File: src/rtl/mem_port_arbiter4.sv
// Round-robin arbiter/sequencer sharing one memory port among four requesters.
// Optional watchdog in the ISSUE state is enabled with `define ARB_TIMEOUT_EN.
module mem_port_arbiter4 #(
  parameter int NUM_REQ        = 4,
  parameter int TIMEOUT_CYCLES = 255
) (
  input  logic               clk,
  input  logic               rst_n,
  input  logic [NUM_REQ-1:0] req,
  input  logic               mem_ack,
  output logic [1:0]         slct,
  output logic [NUM_REQ-1:0] grant,
  output logic               mem_req,
  output logic [NUM_REQ-1:0] ack,
  output logic [NUM_REQ-1:0] err,
  output logic               busy
);

  if (NUM_REQ != 4 || TIMEOUT_CYCLES < 1 || TIMEOUT_CYCLES > 255) begin : g_param_check
    $error("mem_port_arbiter4: NUM_REQ must be 4 and TIMEOUT_CYCLES in 1..255");
  end

  typedef enum logic [1:0] {
    S_IDLE    = 2'b00,
    S_ISSUE   = 2'b01,
    S_RELEASE = 2'b10
  } state_t;

  state_t             r_state, w_state_nxt;
  logic [1:0]         r_slct, w_slct_nxt;
  logic [NUM_REQ-1:0] r_grant, w_grant_nxt;
  logic               r_mem_req, w_mem_req_nxt;
  logic [NUM_REQ-1:0] r_ack, w_ack_nxt;
  logic [NUM_REQ-1:0] r_err, w_err_nxt;
  logic               r_busy, w_busy_nxt;
  logic [1:0]         r_last, w_last_nxt;
  logic [1:0]         w_win;
  logic               w_timeout;

  // Nearest set bit after 'last' wins; scanning farthest-first lets the nearest overwrite.
  function automatic logic [1:0] rr_pick(input logic [NUM_REQ-1:0] r, input logic [1:0] last);
    logic [1:0] idx;
    rr_pick = last;
    for (int k = NUM_REQ; k >= 1; k--) begin
      idx = last + 2'(k);
      if (r[idx]) rr_pick = idx;
    end
  endfunction

  function automatic logic [NUM_REQ-1:0] onehot(input logic [1:0] idx);
    onehot      = '0;
    onehot[idx] = 1'b1;
  endfunction

  assign w_win = rr_pick(req, r_last);

`ifdef ARB_TIMEOUT_EN
  logic [7:0] r_cnt;

  // Count stays at zero outside ISSUE, so it is already clear on entry.
  always_ff @(posedge clk or negedge rst_n) begin
    if (!rst_n) begin
      r_cnt <= '0;
    end else if (r_state != S_ISSUE) begin
      r_cnt <= '0;
    end else if (!mem_ack) begin
      r_cnt <= r_cnt + 8'd1;
    end
  end

  assign w_timeout = (r_state == S_ISSUE) && !mem_ack && (r_cnt == 8'(TIMEOUT_CYCLES));
`else
  assign w_timeout = 1'b0;
`endif

  always_comb begin
    w_state_nxt   = r_state;
    w_slct_nxt    = r_slct;
    w_grant_nxt   = r_grant;
    w_mem_req_nxt = r_mem_req;
    w_ack_nxt     = '0;
    w_err_nxt     = '0;
    w_busy_nxt    = r_busy;
    w_last_nxt    = r_last;
    case (r_state)
      S_IDLE: begin
        if (|req) begin
          w_state_nxt   = S_ISSUE;
          w_slct_nxt    = w_win;
          w_grant_nxt   = onehot(w_win);
          w_mem_req_nxt = 1'b1;
          w_busy_nxt    = 1'b1;
        end
      end
      S_ISSUE: begin
        if (mem_ack || w_timeout) begin
          w_state_nxt   = S_RELEASE;
          w_mem_req_nxt = 1'b0;
          w_grant_nxt   = '0;
          w_ack_nxt     = onehot(r_slct);
          w_err_nxt     = w_timeout ? onehot(r_slct) : '0;
          w_last_nxt    = r_slct;
        end
      end
      S_RELEASE: begin
        w_state_nxt = S_IDLE;
        w_busy_nxt  = 1'b0;
      end
      default: begin
        w_state_nxt   = S_IDLE;
        w_slct_nxt    = '0;
        w_grant_nxt   = '0;
        w_mem_req_nxt = 1'b0;
        w_busy_nxt    = 1'b0;
      end
    endcase
  end

  always_ff @(posedge clk or negedge rst_n) begin
    if (!rst_n) begin
      r_state   <= S_IDLE;
      r_slct    <= '0;
      r_grant   <= '0;
      r_mem_req <= 1'b0;
      r_ack     <= '0;
      r_err     <= '0;
      r_busy    <= 1'b0;
      r_last    <= 2'd3;
    end else begin
      r_state   <= w_state_nxt;
      r_slct    <= w_slct_nxt;
      r_grant   <= w_grant_nxt;
      r_mem_req <= w_mem_req_nxt;
      r_ack     <= w_ack_nxt;
      r_err     <= w_err_nxt;
      r_busy    <= w_busy_nxt;
      r_last    <= w_last_nxt;
    end
  end

  assign slct    = r_slct;
  assign grant   = r_grant;
  assign mem_req = r_mem_req;
  assign ack     = r_ack;
  assign err     = r_err;
  assign busy    = r_busy;

endmodule

File: config.mk
export PLATFORM = asap7
export DESIGN_NAME = mem_port_arbiter4
export DESIGN_NICKNAME = d
export VERILOG_FILES = /design/src/rtl/mem_port_arbiter4.sv
export SDC_FILE = /design/constraint.sdc
export NUM_CORES = 1
export LEC_CHECK = 0
export BUFFER_PORTS_ARGS = -buffer_cell BUFx2_ASAP7_75t_R
export CAP_MARGIN = 10
export CORE_MARGIN = 1
export CORE_UTILIZATION = 56
export CORNER = BC
export DETAILED_ROUTE_END_ITERATION = 16
export GPL_TIMING_DRIVEN = 0
export PLACE_DENSITY = 0.9
export SYNTH_ARGS = -nofsm -noshare
export SYNTH_HDL_FRONTEND = slang
export SYNTH_SLANG_ARGS = --single-unit
export TNS_END_PERCENT = 100
File: constraint.sdc
# times in ps, capacitances in fF
create_clock -name clk -period 280 [get_ports clk]
set_clock_uncertainty 5 [all_clocks]
set_input_delay 28 -clock clk [delete_from_list [all_inputs] [get_ports clk]]
set_output_delay 28 -clock clk [all_outputs]
set_load 1 [all_outputs]
## After elaboration in Yosys (flattened, before gate mapping)

Cells that the tools add are included.
Widths: inputs -> output; s select.

- Register bits after elaboration: 16
- Bits of input ports: 7
- Output and inout bits: 16
- Word-level logic and storage cells: 61

- Add/subtract/negate cells: 3
- Magnitude comparators: 7
- Equal/unequal tests: 4
- Mux-type cells: 27
- Bitwise logic cells: 3
- Reductions and logical operators: 10

Operator list:

| kind | number |
|---|---|
| $mux 4 | 4 |
| $lt 2x3->1 const B | 5 |
| $mux 2 | 6 |
| $pmux 4 s3 | 1 |
| $pmux 2 s2 | 2 |
| $reduce_and 2->1 | 4 |
| $mux 1 | 7 |
| $bmux 1 s2 | 3 |
| $add 2x2->2 const B | 2 |
| $demux 1 s2 | 2 |
| $ge 2x1->1 const B | 2 |
| $ne 2x2->1 const B | 2 |
| $reduce_or 4->1 | 1 |
| $not 1->1 | 3 |
| $pmux 1 s3 | 1 |
| $reduce_and 3->1 | 1 |
| $add 2x1->2 const B | 1 |
| $eq 2x1->1 const B | 1 |
| $eq 2x2->1 const B | 1 |
| $logic_and 1x1->1 | 2 |
| $logic_not 2->1 | 1 |
| $pmux 1 s2 | 1 |
| $reduce_or 2->1 | 1 |

## Longest topological paths before layout

- Depth in word-level cells: 12
- Gate-level depth with buffers: 5
- Depth with buffers taken out: 5

## Least setup slack after synthesis

OpenSTA, ideal clock, no wires.

- Kind: register to register
- Start point: register r_last[0]
- End point: register r_grant[0] (netlist: grant[0])
- Arrival: 128.9 ps
- Setup slack: 131.1 ps
- Cell stages (with the launch flop): 6
- Period minus slack after synthesis: 148.9 ps
- Cell sequence: DFFASRHQNx1 > NAND2x1 > OA21x2 > OA21x2 > AND2x2 > AO32x1

- Cells in the longest elaborated chain, start to end: 12
- Elaborated cells on any way between the ends: 19

Ends and longest elaborated chain:

| element | RTL line | RTL |
|---|---|---|
| start: declaration | 36 | `logic [1:0] r_last, w_last_nxt;` |
| start signal: assignment | 137 | `r_last <= w_last_nxt;` |
| $add 2x2->2 | 45 | `idx = last + 2'(k);` |
| $bmux 1 s2 | 46 | `if (r[idx]) rr_pick = idx;` |
| $mux 1 (not written as such) | 46 |  |
| $mux 2 (2 in a row) | 46 |  |
| $mux 2 (*) | 46 |  |
| $lt 2x3->1 (not written as such) / $ge 2x1->1 (equally long branches) | 52 | `onehot[idx] = 1'b1;` |
| $logic_and 1x1->1 (not written as such) | 52 |  |
| $mux 1 (not written as such) | 52 |  |
| $demux 1 s2 (*) | 52 |  |
| $mux 4 (*) | 87 | `if (\|req) begin` |
| $pmux 4 s3 (*) | 85 | `case (r_state)` |
| end signal: assignment | 132 | `r_grant <= w_grant_nxt;` |
| end: declaration | 31 | `logic [NUM_REQ-1:0] r_grant, w_grant_nxt;` |

Mark *: on every way between the ends. The rest lies on a longest branch, timed or not. The select of a mux whose other input is x is not followed.
A chain may end at the register's enable or synchronous reset.

## Worst setup path in the final report

Ends and elaborated chain as after synthesis.

==> results.yml <==
run_status:
  status: "finished, final reports clean"
critical_path:
  cp_top_family: "flip-flops"
  crit_cells: 5
  r2r-end: "grant[0]"
  worst_setup_path_end_kind: "register"
  crit_chain: "NAND2x1 -> OA21x2 -> OA21x2 -> AND2x2 -> AO32x1"
  slowest_delay_ps: 55
  worstPathBufferInverterCount: 0
  cp_max_fo: 4
  critical_path_required_ps: 294
  worstReg2RegStart: "r_last[0]"
  reg2regPathDepth: 5
  cpMaxStageDelayCell: "DFFASRHQNx1"
  r2r_slack_ps: 120
  criticalPathCategory: "register to register"
  cp-start-kind: "register"
  arrival_ps: 174
  cpMostUsedCell: "OA21x2"
routing:
  first_pass_iters: 2
  wl_m2_um: 71
  drt_iter0_drc: 25
  vias_per_cell: 5.55
  drc_errors: 0
  wl_m4_um: 18
  drt-total-wl_um: 201
  ant_nets: 0
  avgRoutedWirePerCell_um: 1.26
  vias: 883
  m3_length_um: 99
floorplan:
  initial_core_util_pct: 59.4
  die_h_um: 6.53
  coreArea_um2: 19.4
  die_x_um: 6.53
  std_cell_rows: 16
  die_area_um2: 42.7
  io_pins: 23
synth:
  synth_compound_area_share_pct: 16.3
  yosys.area_share.simple_pct: 19.1
  synth_xor_area_share_pct: 0
  synth_cell_types: 18
  yosys.area.top_type: "DFFASRHQNx1"
  synth_comb_area_leader: "simple AND/OR/NAND/NOR gates"
  async_flop_share_pct: 100
  synth.top_cells.by_count: "INVx1 (19), DFFASRHQNx1 (16), NAND2x1 (9), AND3x1 (7), BUFx2 (6)"
  synth_fa_ha_area_share_pct: 0
  synth_area_leaders: "DFFASRHQNx1 (53%), INVx1 (7.2%), NAND2x1 (6.8%), AND3x1 (5.3%), OA21x2 (4.4%)"
  syn_avg_cell_area_um2: 0.134
  seq_area_frac_synth_pct: 52.7
  synthFlopType: "DFFASRHQNx1"
  yosysTopAreaCellShare_pct: 52.7
  yosysWarnings: 1
  yosysMostFrequentCell: "INVx1"
  synthCells: 86
  synthesis.area_um2: 11.5
  synth_seq_cells: 16
final_layout:
  final_util_pct: 77.5
  fin_cells: 159
  insertedDiodeCount: 0
  nets: 135
  drive_gt1_share_pct: 31.5
  final_area_um2: 15.0
  synthToLayoutAreaGrowth_pct: 30.4
timing:
  finalHoldViolCount: 0
  min_period_over_period_pct: 57.2
  min_period_ps: 160
  fmax_mhz: 6250
  setup_viol: 0
  max_slew_margin_pct: 83.4
  holdWs_ps: 4.69
  slew_viol_final: 0
  setup_ws_ps: 120
  setup-tns-final_ps: 0
  worst_pin_slew_ps: 53.2
  rsz0062_at_grt: "false"
global_route:
  grt_max_degree: 17
  grt_pass1_vias: 800
  grt_usage_pct: 6.35
  grt_pass1_wl_um: 348
  overflow: 0
clock_tree:
  cts_made_buffers: 3
  clock_sinks: 16
  cts_setup_buffers: 0
  htree_levels: 1
  tritoncts: "done"
  clkTransAtPathRegs_ps: 20
  insertion_delay_ps: 32
  clk_path_buf_depth: 2
  clockRootBuffer: "BUFx2"
power:
  ir_drop_mv: 7.79
  p_per_area_mw_per_mm2: 26200
  leakage_nw: 6.60
  power_mw: 0.393
placed_design:
  hpwl_um: 158
  gp_congestion: 0.501
  placed_cell_area_um2: 14.5
  portBuffers: 18
  dpl.cell_count: 154
  dp_slack_ps: 120
worst_hold_path:
  hold_path_class: "input pin to async pin"
run:
  cap_violations: 0
==> flip-flops by register name (all words and copies together), names as in the netlist <==
| name | flops |
|---|---|
| mem_req | 1 |
| r_state | 2 |
| r_last | 2 |
| grant | 4 |
| slct | 2 |
| ack | 4 |
| busy | 1 |
==> cell type report <==
type | instances | area, um^2
flip-flops and latches | 16 | 6.07
plain buffers | 6 | 0.437
repair buffers | 19 | 1.39
clock buffers | 4 | 0.394
fillers | 92 | 4.36
tie cells | 20 | 0.875
well taps | 32 | 0.933
inverters | 19 | 0.831
multi-input cells | 43 | 4.08
==> layer usage <==
layer / global-route usage [%] / vias to the layer above / share of wire, %
M7: 0 / - / 0
M6: 0 / 0 / 0
M5: 3.28 / 0 / 6.0
M4: 1.70 / 18 / 9.0
M3: 12.3 / 80 / 49
M2: 13.9 / 452 / 35
M1: - / 333 / -
==> repair_timing <==
item	in CTS	in global routing
gates resized for setup	0	0
hold endpoints to repair	14	0
hold buffers	1	0
==> power by group <==
group	switching, mW	leakage, nW	total (mW)	internal [mW]
sequential	0.0250	1.76	0.149	0.124
combinational	0.0934	4.55	0.187	0.0931
clock	0.0270	0.283	0.0575	0.0305
total	0.146	6.60	0.393	0.248
==> cells in the final DEF, fill, tap and decap left out <==
| cell type | instances |
|---|---|
| NAND2x1 | 9 |
| TIEHIx1 | 16 |
| AOI21x1 | 1 |
| OA21x2 | 5 |
| OR3x1 | 5 |
| BUFx2 | 28 |
| DFFASRHQNx1 | 16 |
| OA211x2 | 1 |
| AO32x1 | 4 |
| OR4x1 | 1 |
| OAI21x1 | 1 |
| AO21x1 | 4 |
| AO21x2 | 2 |
| INVx1 | 19 |
| BUFx8 | 1 |
| OR2x2 | 1 |
| AND3x1 | 7 |
| AND2x2 | 2 |
| TIELOx1 | 4 |
==> worst max-delay path by stage <==
stage / startpoint / end / slack, ps
floorplan: r_last[0] / grant[0] / 131
global placement: req[1] / slct[0] / 120
detailed placement: req[1] / slct[1] / 120
CTS: r_last[0] / grant[0] / 120
global route: slct[1] / slct[1] / 115
finish: r_last[0] / grant[0] / 120
==> worst reg2reg max path, stage by stage (launching register included) <==
cell and delay [ps]:
DFFASRHQNx1 55, NAND2x1 19, OA21x2 18, OA21x2 16, AND2x2 16, AO32x1 18
==> kinds of logic (layout without fill, tap and decap cells) <==
kind of cell,count (synthesis),in the layout
buffers and inverters,25,48
flip-flops,16,16
AO/OA/AOI/OAI,18,18
other,2,20
AND/OR/NAND/NOR,25,25
Note: power is estimated with default switching activity, not from simulation.
